`src/rtl/disp_panel_pkg.sv`:
```
// Shared types and constants for the cab display panel controller.
package disp_panel_pkg;

  typedef enum logic [1:0] {
    CLOSED  = 2'd0,
    OPENING = 2'd1,
    OPEN    = 2'd2,
    CLOSING = 2'd3
  } door_state_t;

  localparam logic [1:0] UD_IDLE = 2'b00;
  localparam logic [1:0] UD_UP   = 2'b01;
  localparam logic [1:0] UD_DOWN = 2'b10;

  // Segment patterns {a,b,c,d,e,f,g}, index = displayed digit
  localparam logic [6:0] SEG_DIGIT [1:9] = '{
    7'b0110000, 7'b1101101, 7'b1111001, 7'b0110011, 7'b1011011,
    7'b1011111, 7'b1110000, 7'b1111111, 7'b1111011
  };

  localparam logic [6:0] SEG_RESET = 7'b0110000;

endpackage

```
`src/rtl/disp_door_anim.sv`:
```
// Door LED bar animation: FSM, per-step tick counter, open level and
// centre-outward LED pattern. All outputs registered.
module disp_door_anim
  import disp_panel_pkg::*;
#(
  parameter int DOOR_WIDTH = 6,
  parameter int STEP_TICKS = 4
) (
  input  logic                  clk,
  input  logic                  rst,
  input  logic                  door_cmd,
  output logic [DOOR_WIDTH-1:0] door_led,
  output logic                  door_is_open,
  output logic                  door_is_closed
);

  localparam int HALF = DOOR_WIDTH / 2;
  localparam int LW   = $clog2(HALF + 1);
  localparam int CW   = (STEP_TICKS > 1) ? $clog2(STEP_TICKS) : 1;
  localparam logic [CW-1:0] TERM  = CW'(STEP_TICKS - 1);
  localparam logic [LW-1:0] LVL_F = LW'(HALF);

  door_state_t           state, state_n;
  logic [LW-1:0]         level, level_n;
  logic [CW-1:0]         cnt, cnt_n;
  logic [DOOR_WIDTH-1:0] led_n;

  // Next state: step through levels, reverse in place when door_cmd flips
  always_comb begin
    state_n = state;
    level_n = level;
    cnt_n   = cnt;
    case (state)
      CLOSED: begin
        if (door_cmd) begin
          state_n = OPENING;
          cnt_n   = '0;
        end
      end
      OPENING: begin
        if (!door_cmd) begin
          // Nothing opened yet: reversing lands directly at rest
          cnt_n   = '0;
          state_n = (level == '0) ? CLOSED : CLOSING;
        end else if (cnt == TERM) begin
          cnt_n   = '0;
          level_n = level + LW'(1);
          if (level_n == LVL_F) state_n = OPEN;
        end else begin
          cnt_n = cnt + CW'(1);
        end
      end
      OPEN: begin
        if (!door_cmd) begin
          state_n = CLOSING;
          cnt_n   = '0;
        end
      end
      CLOSING: begin
        if (door_cmd) begin
          cnt_n   = '0;
          state_n = (level == LVL_F) ? OPEN : OPENING;
        end else if (level == '0) begin
          state_n = CLOSED;
        end else if (cnt == TERM) begin
          cnt_n   = '0;
          level_n = level - LW'(1);
          if (level_n == '0) state_n = CLOSED;
        end else begin
          cnt_n = cnt + CW'(1);
        end
      end
      default: state_n = CLOSED;
    endcase
  end

  // LED pattern for the next level: dark band HALF-level .. HALF+level-1
  always_comb begin
    led_n = '1;
    for (int i = 0; i < DOOR_WIDTH; i++) begin
      if (i >= HALF - int'(level_n) && i <= HALF + int'(level_n) - 1)
        led_n[i] = 1'b0;
    end
  end

  // State and registered outputs
  always_ff @(posedge clk) begin
    if (rst) begin
      state          <= CLOSED;
      level          <= '0;
      cnt            <= '0;
      door_led       <= '1;
      door_is_open   <= 1'b0;
      door_is_closed <= 1'b1;
    end else begin
      state          <= state_n;
      level          <= level_n;
      cnt            <= cnt_n;
      door_led       <= led_n;
      door_is_open   <= (state_n == OPEN);
      door_is_closed <= (state_n == CLOSED);
    end
  end

endmodule

```
`src/rtl/disp_panel_ctrl.sv`:
```
// Cab display panel: door LED animation, floor 7-segment digit and
// direction indicators. Define DISP_BLINK_EN for blinking indicators.
module disp_panel_ctrl
  import disp_panel_pkg::*;
#(
  parameter int NUM_FLOORS  = 4,
  parameter int DOOR_WIDTH  = 6,
  parameter int STEP_TICKS  = 4,
  parameter int BLINK_TICKS = 8
) (
  input  logic                  clk,
  input  logic                  rst,
  input  logic                  door_cmd,
  input  logic [NUM_FLOORS-1:0] position,
  input  logic [1:0]            ud_mode,
  output logic [DOOR_WIDTH-1:0] door_led,
  output logic                  door_is_open,
  output logic                  door_is_closed,
  output logic [6:0]            floor_seg,
  output logic                  dir_up,
  output logic                  dir_down
);

  if (NUM_FLOORS < 2 || NUM_FLOORS > 9) begin : g_bad_floors
    $error("disp_panel_ctrl: NUM_FLOORS must be 2..9");
  end
  if (DOOR_WIDTH < 2 || (DOOR_WIDTH % 2) != 0) begin : g_bad_width
    $error("disp_panel_ctrl: DOOR_WIDTH must be even and >= 2");
  end
  if (STEP_TICKS < 1 || BLINK_TICKS < 1) begin : g_bad_ticks
    $error("disp_panel_ctrl: STEP_TICKS and BLINK_TICKS must be >= 1");
  end

  disp_door_anim #(
    .DOOR_WIDTH (DOOR_WIDTH),
    .STEP_TICKS (STEP_TICKS)
  ) u_door (
    .clk            (clk),
    .rst            (rst),
    .door_cmd       (door_cmd),
    .door_led       (door_led),
    .door_is_open   (door_is_open),
    .door_is_closed (door_is_closed)
  );

  logic       pos_onehot;
  logic [6:0] seg_n;

  // Floor digit: only a clean one-hot position replaces the shown digit
  always_comb begin
    pos_onehot = (position != '0) &&
                 ((position & (position - NUM_FLOORS'(1))) == '0);
    seg_n = floor_seg;
    if (pos_onehot) begin
      for (int f = 0; f < NUM_FLOORS; f++) begin
        if (position[f]) seg_n = SEG_DIGIT[4'(f + 1)];
      end
    end
  end

  // Floor digit register
  always_ff @(posedge clk) begin
    if (rst) floor_seg <= SEG_RESET;
    else     floor_seg <= seg_n;
  end

`ifdef DISP_BLINK_EN
  localparam int BW = (BLINK_TICKS > 1) ? $clog2(BLINK_TICKS) : 1;
  localparam logic [BW-1:0] BTERM = BW'(BLINK_TICKS - 1);

  logic [1:0]    mode_q;
  logic [BW-1:0] bcnt, bcnt_n;
  logic          phase, phase_n;   // 0 = lit half-period

  // Blink timer restarts lit whenever the requested mode changes
  always_comb begin
    bcnt_n  = bcnt + BW'(1);
    phase_n = phase;
    if (ud_mode != mode_q) begin
      bcnt_n  = '0;
      phase_n = 1'b0;
    end else if (bcnt == BTERM) begin
      bcnt_n  = '0;
      phase_n = ~phase;
    end
  end

  // Blinking indicators, gated by the lit phase
  always_ff @(posedge clk) begin
    if (rst) begin
      mode_q   <= UD_IDLE;
      bcnt     <= '0;
      phase    <= 1'b0;
      dir_up   <= 1'b0;
      dir_down <= 1'b0;
    end else begin
      mode_q   <= ud_mode;
      bcnt     <= bcnt_n;
      phase    <= phase_n;
      dir_up   <= (ud_mode == UD_UP)   && !phase_n;
      dir_down <= (ud_mode == UD_DOWN) && !phase_n;
    end
  end
`else
  // Steady indicators; reserved mode 11 shows nothing
  always_ff @(posedge clk) begin
    if (rst) begin
      dir_up   <= 1'b0;
      dir_down <= 1'b0;
    end else begin
      dir_up   <= (ud_mode == UD_UP);
      dir_down <= (ud_mode == UD_DOWN);
    end
  end
`endif

endmodule

```
`config.mk`:
```
export PLATFORM = ihp-sg13g2
export DESIGN_NAME = disp_panel_ctrl
export DESIGN_NICKNAME = d
export VERILOG_FILES = /design/src/rtl/disp_panel_pkg.sv /design/src/rtl/disp_door_anim.sv /design/src/rtl/disp_panel_ctrl.sv
export SDC_FILE = /design/constraint.sdc
export NUM_CORES = 1
export LEC_CHECK = 0
export BUFFER_PORTS_ARGS = -buffer_cell sg13g2_buf_2
export CORE_AREA = 20 20 83 86
export CTS_BUF_LIST = sg13g2_buf_4
export DETAILED_ROUTE_END_ITERATION = 8
export DIE_AREA = 0 0 103 106
export PLACE_DENSITY = 0.8
export SLEW_MARGIN = 5
export SYNTH_ARGS = -nofsm -noshare
export SYNTH_HDL_FRONTEND = slang
export SYNTH_SLANG_ARGS = --single-unit
```
`constraint.sdc`:
```
create_clock -name clk -period 2.6 [get_ports clk]
set_clock_uncertainty 0.15 [all_clocks]
set_input_delay 0.26 -clock clk [delete_from_list [all_inputs] [get_ports clk]]
set_output_delay 0.26 -clock clk [all_outputs]
set_load 0.05 [all_outputs]
```
==> metrics, run 1 <==
first-pass GRT wire length=5.51 mm; gpl congestion=0.473; post-synthesis register bit count=18; DR WL Metal3=1.26 mm; nets=176; actual slew at the worst max-slew pin=248 ps; largest net degree at the start of global routing=9; crit path DAT=1110 ps; r2r endpoint=u_door.door_is_closed$_SDFF_PP1_; max-cap violations=0; pins over their fanout limit=0; switching portion of total power=0.184; area post-placement=2190 um^2; Synth Cell Area=1930 um^2; clock sinks=18; hold path endpoint=dir_up$_SDFF_PP0_; post-CTS setup buffer count=0; Synth top area share=0.457; vias in the first global route=878; drt wl/cell=21.0 um; die footprint=10900 um^2; Ant. Diodes=0; Root Buffer=buf_4; CP Class=reg2reg; final period utilization=0.467; hold_buf cts=0; DR DRC count=0; gr usage total=0.0471; Worst setup SP type=register; cell depth of the worst flop-to-flop path=4; Metal4 routed WL=94 um; pwr dens=251 nW/um^2; CP endpoint kind=register; Mapped Cells=123; Worst-path clk slew=40 ps; outcome=complete, no violations; antenna violations before repair=0; area leader, netlist=dfrbpq_1; Gate power share=0.099; CTS Buf Count=5; Clock Latency Late Sink=190 ps; Pint=465 uW; Max Buffers Root-to-Sink=2; Min-Delay Path Class=in2reg; Area growth syn-to-layout=17.6%; Post-DP HPWL=2.81 mm; fin area=2270 um^2; Pleak=0.102 uW; Yosys cell types=31; Period minus WS final=1210 ps; core region area=3770 um^2; Clock power frac=0.238; maximum vdd drop=0.000873 V; unrepaired setup endpoints after global routing=false; fraction of layout cells with a size suffix above 1=0.186; top post-synthesis cells by area=dfrbpq_1 46%, o21ai_1 6.1%, a21oi_1 4.7%, buf_1 3.8%, inv_1 3.1%; commonest non-fill, non-tap cell in the layout=buf_2; largest fanout on the critical path=8; via count=953; final WL=3.51 mm; Yosys Warn Count=1; Flop pwr share=0.664; most frequent cells in the layout=24 x buf_2, 19 x tiehi, 18 x dfrbpq_1; CP required=2500 ps; post-cts resize count=0; PortBufs=24; Iteration-0 DRC Markers=52; die height=106 um; Die X=103 um; Initial Util=0.512; filler instances=213; Metal2 WL=2.15 mm; Setup TNS Final=0 ps; gr ovfl total=0; DR pass1 iterations=4; Hold Violations, Final=0; hold path depth=2; Rows=16; setup violators final=0; vias per cell=5.71; sequential cell area fraction in the yosys report=0.457; multi-input logic area=831 um^2; total power=571 uW; final max-slew violation count=0; register area=882 um^2; worst reg2reg setup slack=1390 ps; reg2reg start=u_door.cnt[0]$_SDFFE_PP0P_; crit path from=u_door.cnt[0]$_SDFFE_PP0P_; Synth Area per Inst=15.7 um^2; switching power=105 uW; fmax=0.824 GHz; hold_sp=ud_mode[1]; number of placed I/O pins=26; Well Taps=0; CTS tree=built; antenna viol nets, final=0; Core Util, Final=0.601; H-tree lvl count=2; Slew Limit Headroom=0.901
routing by layer:
| layer | share of wire | GRT usage | vias to the layer above |
|---|---|---|---|
| Metal3 | 0.36 | 0.0573 | 31 |
| Metal5 | 0 | 0 | - |
| Metal2 | 0.61 | 0.145 | 412 |
| Metal1 | - | - | 510 |
| Metal4 | 0.027 | 0 | 0 |
layout make-up:
| cell class | instances | share of cell area |
|---|---|---|
| multi-input combinational | 80 | 0.366 |
| tie | 19 | 0.0608 |
| clock buffer | 5 | 0.0320 |
| clock inverter | 2 | 0.00480 |
| timing repair buffer | 32 | 0.122 |
| inverter | 11 | 0.0264 |
| sequential | 18 | 0.388 |
registers in the layout (all words and copies together) (netlist names), 2 cells and up:
register	cells
u_door.state	2
u_door.door_led	3
u_door.cnt	2
u_door.level	2
floor_seg	5
worst max path at each step:
stage	cells past startpoint	slack, ps	to
6_report	4	1390	u_door.door_is_closed$_SDFF_PP1_
5_1_grt	4	1290	u_door.door_is_closed$_SDFF_PP1_
4_1_cts	4	1380	u_door.door_is_closed$_SDFF_PP1_
2_1_floorplan	5	1430	u_door.door_is_closed$_SDFF_PP1_
3_5_place_dp	6	1250	u_door.door_led[5]$_SDFF_PP1_
3_3_place_gp	6	1290	u_door.door_led[5]$_SDFF_PP1_
cells by family (layout without fill, tap and decap cells):
family | Yosys count | after routing | share of synthesized area
simple gates | 44 | 44 | 0.234
other cells | 1 | 19 | 0.00376
compound gates | 33 | 33 | 0.172
mux | 1 | 1 | 0.00940
xor+xnor | 2 | 2 | 0.0150
buf+inv | 24 | 50 | 0.109
flops | 18 | 18 | 0.457
cell usage after synthesis:
library cell / number
dfrbpq_1: 18
o21ai_1: 13
inv_1: 11
a21oi_1: 10
buf_1: 10
nor2_1: 6
nor3_1: 5
a21o_1: 4
a22oi_1: 4
nand3b_1: 4
nor2b_1: 4
and2_1: 3
nand2_1: 3
nand3_1: 3
a221oi_1: 2
and3_1: 2
and4_1: 2
nand2b_1: 2
nand4_1: 2
or3_1: 2
or4_1: 2
xnor2_1: 2
buf_16: 1
buf_2: 1
buf_8: 1
mux2_1: 1
nand2b_2: 1
nor4_1: 1
or2_1: 1
or4_2: 1
tiehi: 1
power by group through the flow:
stage / clock network, uW / logic (uW) / registers, uW
2_1_floorplan: 0 / 31.5 / 392
3_3_place_gp: 0 / 54.1 / 382
3_5_place_dp: 0 / 55.8 / 383
4_1_cts: 140 / 55.9 / 379
5_1_grt: 152 / 61.9 / 379
6_report: 136 / 56.3 / 379
worst max-delay path: stages, from the launching register on:
cell      delay, ps
dfrbpq_1        270
nand4_1         200
or4_2           240
and4_1          110
a221oi_1        110
through the flow:
stage                     worst slack, ps  hold WS [ps]  instances
after floorplan                      1430           169        141
after global placement               1290           130        160
after detailed placement             1250           128        160
after CTS                            1380          47.8        167
after global routing                 1290          40.7        167
final                                1390          49.7        167
No activity file was read; power rests on OpenSTA's default activity.
==> inputs of run 2 (changes only) <==
--- a/config.mk
+++ b/config.mk
@@ -6,11 +6,11 @@
 export NUM_CORES = 1
 export LEC_CHECK = 0
 export BUFFER_PORTS_ARGS = -buffer_cell sg13g2_buf_2
-export CORE_AREA = 20 20 83 86
+export CORE_MARGIN = 20
+export CORE_UTILIZATION = 50
 export CTS_BUF_LIST = sg13g2_buf_4
 export DETAILED_ROUTE_END_ITERATION = 8
-export DIE_AREA = 0 0 103 106
-export PLACE_DENSITY = 0.8
+export PLACE_DENSITY = 0.83
 export SLEW_MARGIN = 5
 export SYNTH_ARGS = -nofsm -noshare
 export SYNTH_HDL_FRONTEND = slang
==> constraint.sdc (replaced) <==
create_clock -name clk -period 1.1 [get_ports clk]
set_clock_uncertainty 0.15 [all_clocks]
set_input_delay 0.11 -clock clk [delete_from_list [all_inputs] [get_ports clk]]
set_output_delay 0.11 -clock clk [all_outputs]
set_load 0.05 [all_outputs]
==> metrics, run 2 (synthesis results as in run 1) <==
outcome=finished with violations; failing checks=setup timing; drt wl/cell=20.7 um; # placed instances=169; final WL=3.74 mm; first-pass GRT wire length=5.95 mm; die footprint=10400 um^2; Root Buffer=buf_4; CP required=990 ps; Die X=102 um; gpl congestion=0.499; worst path cell trace=nand4_1 -> or4_2 -> and4_1 -> a221oi_1; Slew Limit Headroom=0.915; Post-DP HPWL=2.95 mm; die height=102 um; Clock Latency Late Sink=190 ps; commonest non-fill, non-tap cell in the layout=buf_2; Core Util, Final=0.688; via count=986; largest fanout on the critical path=3; Iteration-0 DRC Markers=100; DR DRC count=0; pwr dens=564 nW/um^2; worst reg2reg setup slack=-1 ps; vias in the first global route=950; fraction of layout cells with a size suffix above 1=0.210; fmax=0.908 GHz; Rows=15; gr usage total=0.0519; unrepaired setup endpoints after global routing=true; vias per cell=5.45; Area growth syn-to-layout=25.1%; antenna violations before repair=0; final max-slew violation count=0; Max stage delay on crit path=230 ps; clock sinks=18; Max Buffers Root-to-Sink=2; Layout Cells excl Fill=181; Min-Delay Path Class=in2reg; Pleak=0.0811 uW; gr ovfl total=0; Top Registers=floor_seg (5), u_door.door_led (3); CP Class=reg2reg; Hold Violations, Final=0; CTS tree=built; Initial Util=0.550; Post-Place Worst Slack=-25.1 ps; actual slew at the worst max-slew pin=212 ps; largest net degree at the start of global routing=9; Well Taps=0; Ant. Diodes=0; core region area=3510 um^2; DR pass1 iterations=4; pins over their fanout limit=0; Top reg by flops=floor_seg; antenna viol nets, final=0; max reg flops=5; nets=190; H-tree lvl count=2; setup violators final=1; CTS Buf Count=5; max-cap violations=0; final period utilization=1.00; Worst-path clk slew=40 ps; Worst path slowest cell=or4_2; maximum vdd drop=0.00312 V; most frequent cells in the layout=25 x buf_2, 19 x tiehi, 18 x buf_1; crit path DAT=990 ps; PortBufs=24; worst setup margin=-1.45 ps; number of placed I/O pins=26; Period minus WS final=1100 ps; Worst setup SP type=register; CP endpoint kind=register
==> run 2: changes by cell type in the layout (fill, tap and decap cells not counted) <==
| cell | previous run | this run |
|---|---|---|
| buf_1 | 8 | 18 |
| buf_2 | 24 | 25 |
| dfrbpq_2 | 0 | 5 |
| dlygate4sd3_1 | 0 | 3 |
| a21oi_1 | 10 | 9 |
| a21oi_2 | 0 | 1 |
| dfrbpq_1 | 18 | 13 |
==> run 2: cell type report <==
cell class / instances / area, um^2
Sequential cell: 18 / 891
Timing Repair Buffer: 46 / 406
Multi-Input combinational cell: 80 / 836
Clock buffer: 5 / 72.6
Clock inverter: 2 / 10.9
Inverter: 11 / 59.9
Tie cell: 19 / 138
Fill cell: 174 / 1100
==> run 2: timing repair <==
item,CTS,global route
pin swaps,4,5
hold endpoints to repair,5,0
setup endpoints to repair,5,11
gates resized for setup,5,2
gates cloned,0,0
setup buffers,0,2
hold buffers,3,0
==> run 2: per-stage QoR <==
stage               hold slack (ps)  setup TNS (ps)  cell area, um^2  power (uW)
floorplan                      18.7               0             2060        1000
global placement               88.6               0             2250        1040
detailed placement             95.5           -26.6             2250        1040
CTS                            9.71               0             2400        1370
global route                   24.4            -319             2410        1410
finish                         17.2           -1.45             2410        1360
==> run 2: path summary, 6_finish.rpt <==
| kind | start | end | cells past startpoint |
|---|---|---|---|
| worst max register to register | u_door.cnt[1]$_SDFFE_PP0P_ | u_door.door_is_closed$_SDFF_PP1_ | 4 |
| worst min register to register | floor_seg[0]$_SDFFE_PP0P_ | floor_seg[0]$_SDFFE_PP0P_ | 2 |
| worst max-delay path | u_door.cnt[1]$_SDFFE_PP0P_ | u_door.door_is_closed$_SDFF_PP1_ | 4 |
| worst min-delay path | position[3] | floor_seg[1]$_SDFFE_PP0P_ | 3 |
==> run 2: critical path: cells and delay by family (launching register included) <==
family             cells  cell delay (ps)
and+or+nand+nor        3              480
AOI/OAI and AO/OA      1              130
DFF                    1              200
==> run 2: where the power goes <==
group          total (uW)  switching, uW  internal [uW]
Clock                 320            148            172
Combinational         148           96.5           51.9
Sequential            895           7.74            887
==> run 2: layer usage <==
layer / track usage / vias up / share of wire / wire, um
Metal1: - / 535 / - / -
Metal2: 0.143 / 437 / 0.58 / 2160
Metal3: 0.0739 / 14 / 0.40 / 1500
Metal4: 0 / 0 / 0.024 / 88
Metal5: 0 / - / 0 / 0
==> inputs of run 3 (changes only) <==
--- a/config.mk
+++ b/config.mk
@@ -7,10 +7,10 @@
 export LEC_CHECK = 0
 export BUFFER_PORTS_ARGS = -buffer_cell sg13g2_buf_2
 export CORE_MARGIN = 20
-export CORE_UTILIZATION = 50
+export CORE_UTILIZATION = 40
 export CTS_BUF_LIST = sg13g2_buf_4
 export DETAILED_ROUTE_END_ITERATION = 8
-export PLACE_DENSITY = 0.83
+export PLACE_DENSITY = 0.7
 export SLEW_MARGIN = 5
 export SYNTH_ARGS = -nofsm -noshare
 export SYNTH_HDL_FRONTEND = slang
==> metrics, run 3 (synthesis results as in run 1) <==
outcome=finished with violations; failing checks=setup timing; DR WL Metal3=1.42 mm; largest net degree at the start of global routing=9; largest fanout on the critical path=4; Ant. Diodes=0; CTS Buf Count=5; final max-slew violation count=0; layer with the highest usage=Metal2; setup violators final=1; Area growth syn-to-layout=27.5%; max reg flops=5; CP required=1020 ps; gpl congestion=0.506; worst path cell trace=buf_2 -> nor2b_2 -> a22oi_1 -> and4_1 -> buf_1 -> and2_1; maximum vdd drop=0.00317 V; filler instances=258; most frequent cells in the layout=29 x buf_2, 19 x tiehi, 14 x buf_1; Max Buffers Root-to-Sink=2; fraction of layout cells with a size suffix above 1=0.240; final period utilization=1.01; Layout Cells excl Fill=183; Pleak=0.135 uW; Fin Hold WS=17.3 ps; unrepaired setup endpoints after global routing=true; PortBufs=24; CTS tree=built; Slew Limit Headroom=0.934; CP Class=reg2reg; pins over their fanout limit=0; nets=192; die height=109 um; Root Buffer=buf_4; die footprint=12000 um^2; Worst path slowest cell=and4_1; CP endpoint kind=register; drt wl/cell=19.6 um; clock sinks=18; DR pass1 iterations=4; Worst-path clk slew=40 ps; register area=893 um^2; Top Registers=floor_seg (5), u_door.door_led (3); multi-input logic area=842 um^2; Clock Latency Late Sink=190 ps; Period minus WS final=1110 ps; antenna violations before repair=0; commonest non-fill, non-tap cell in the layout=buf_2; Min-Delay Path Class=in2reg; Max stage delay on crit path=200 ps; vias per cell=5.24; Well Taps=0; pwr dens=557 nW/um^2; GR Util Metal2=0.117; antenna viol nets, final=0; Metal4 Track Usage GR=0; Top reg by flops=floor_seg; vias in the first global route=960; # placed instances=169; max-cap violations=0; fmax=0.901 GHz; Die X=109 um; via count=959; DR DRC count=0; actual slew at the worst max-slew pin=166 ps; Iteration-0 DRC Markers=42; gr usage total=0.0429; Setup TNS Final=-10.2 ps; Rows=17; first-pass GRT wire length=5.75 mm; Initial Util=0.435; Worst setup SP type=register; core region area=4440 um^2; crit path DAT=1030 ps; Post-DP HPWL=2.71 mm; Metal2 WL=2.00 mm; worst setup margin=-10.2 ps; gr ovfl total=0; Hold Violations, Final=0; GRT Metal3 Usage=0.0617; final WL=3.58 mm; number of placed I/O pins=26; Metal4 routed WL=159 um; H-tree lvl count=2
run 3: routing by layer:
metal   up-vias  share of wire
Metal5        -              0
Metal4        0          0.044
Metal3       24           0.40
Metal2      398           0.56
Metal1      537              -
run 3: metrics by stage:
stage,total power (uW),instance area (um^2),util,worst slack (ps)
after floorplan,1000,2060,-,19.0
after global placement,1040,2260,0.508,15.3
after detailed placement,1040,2260,0.508,-22.9
after CTS,1380,2440,0.549,-4.45
after global routing,1420,2460,0.554,-58.8
final,1370,2460,0.554,-10.2
run 3: final cells by class:
class	instances	share of cell area
Sequential cell	18	0.363
Clock inverter	2	0.00442
Timing Repair Buffer	48	0.181
Clock buffer	5	0.0295
Multi-Input combinational cell	80	0.342
Inverter	11	0.0243
Tie cell	19	0.0560
run 3: where the power goes:
part / switching, uW / internal (uW)
Combinational: 96.5 / 58.5
Sequential: 6.82 / 887
Clock: 149 / 172
Total: 253 / 1120
run 3: worst paths after layout:
check,start,to,slack (ps),cells after the start
worst min register to register,floor_seg[0]$_SDFFE_PP0P_,floor_seg[0]$_SDFFE_PP0P_,140,2
worst max register to register,u_door.state[0]$_SDFF_PP0_,u_door.state[0]$_SDFF_PP0_,-10,6
worst min-delay path,rst,u_door.level[0]$_SDFF_PP0_,20,3
worst max-delay path,u_door.state[0]$_SDFF_PP0_,u_door.state[0]$_SDFF_PP0_,-10,6
run 3: what timing repair did:
item	CTS	global route
pin swaps	2	4
gates resized for setup	3	6
hold endpoints to repair	4	0
hold buffers	5	0
setup buffers	1	1
endpoints found under the setup margin	4	10
run 3: worst max-delay path: cells and delay by family (launching register included):
kind,cells,cell delay (ps)
buf+inv,2,190
compound gates,1,80
flops,1,190
simple gates,3,390
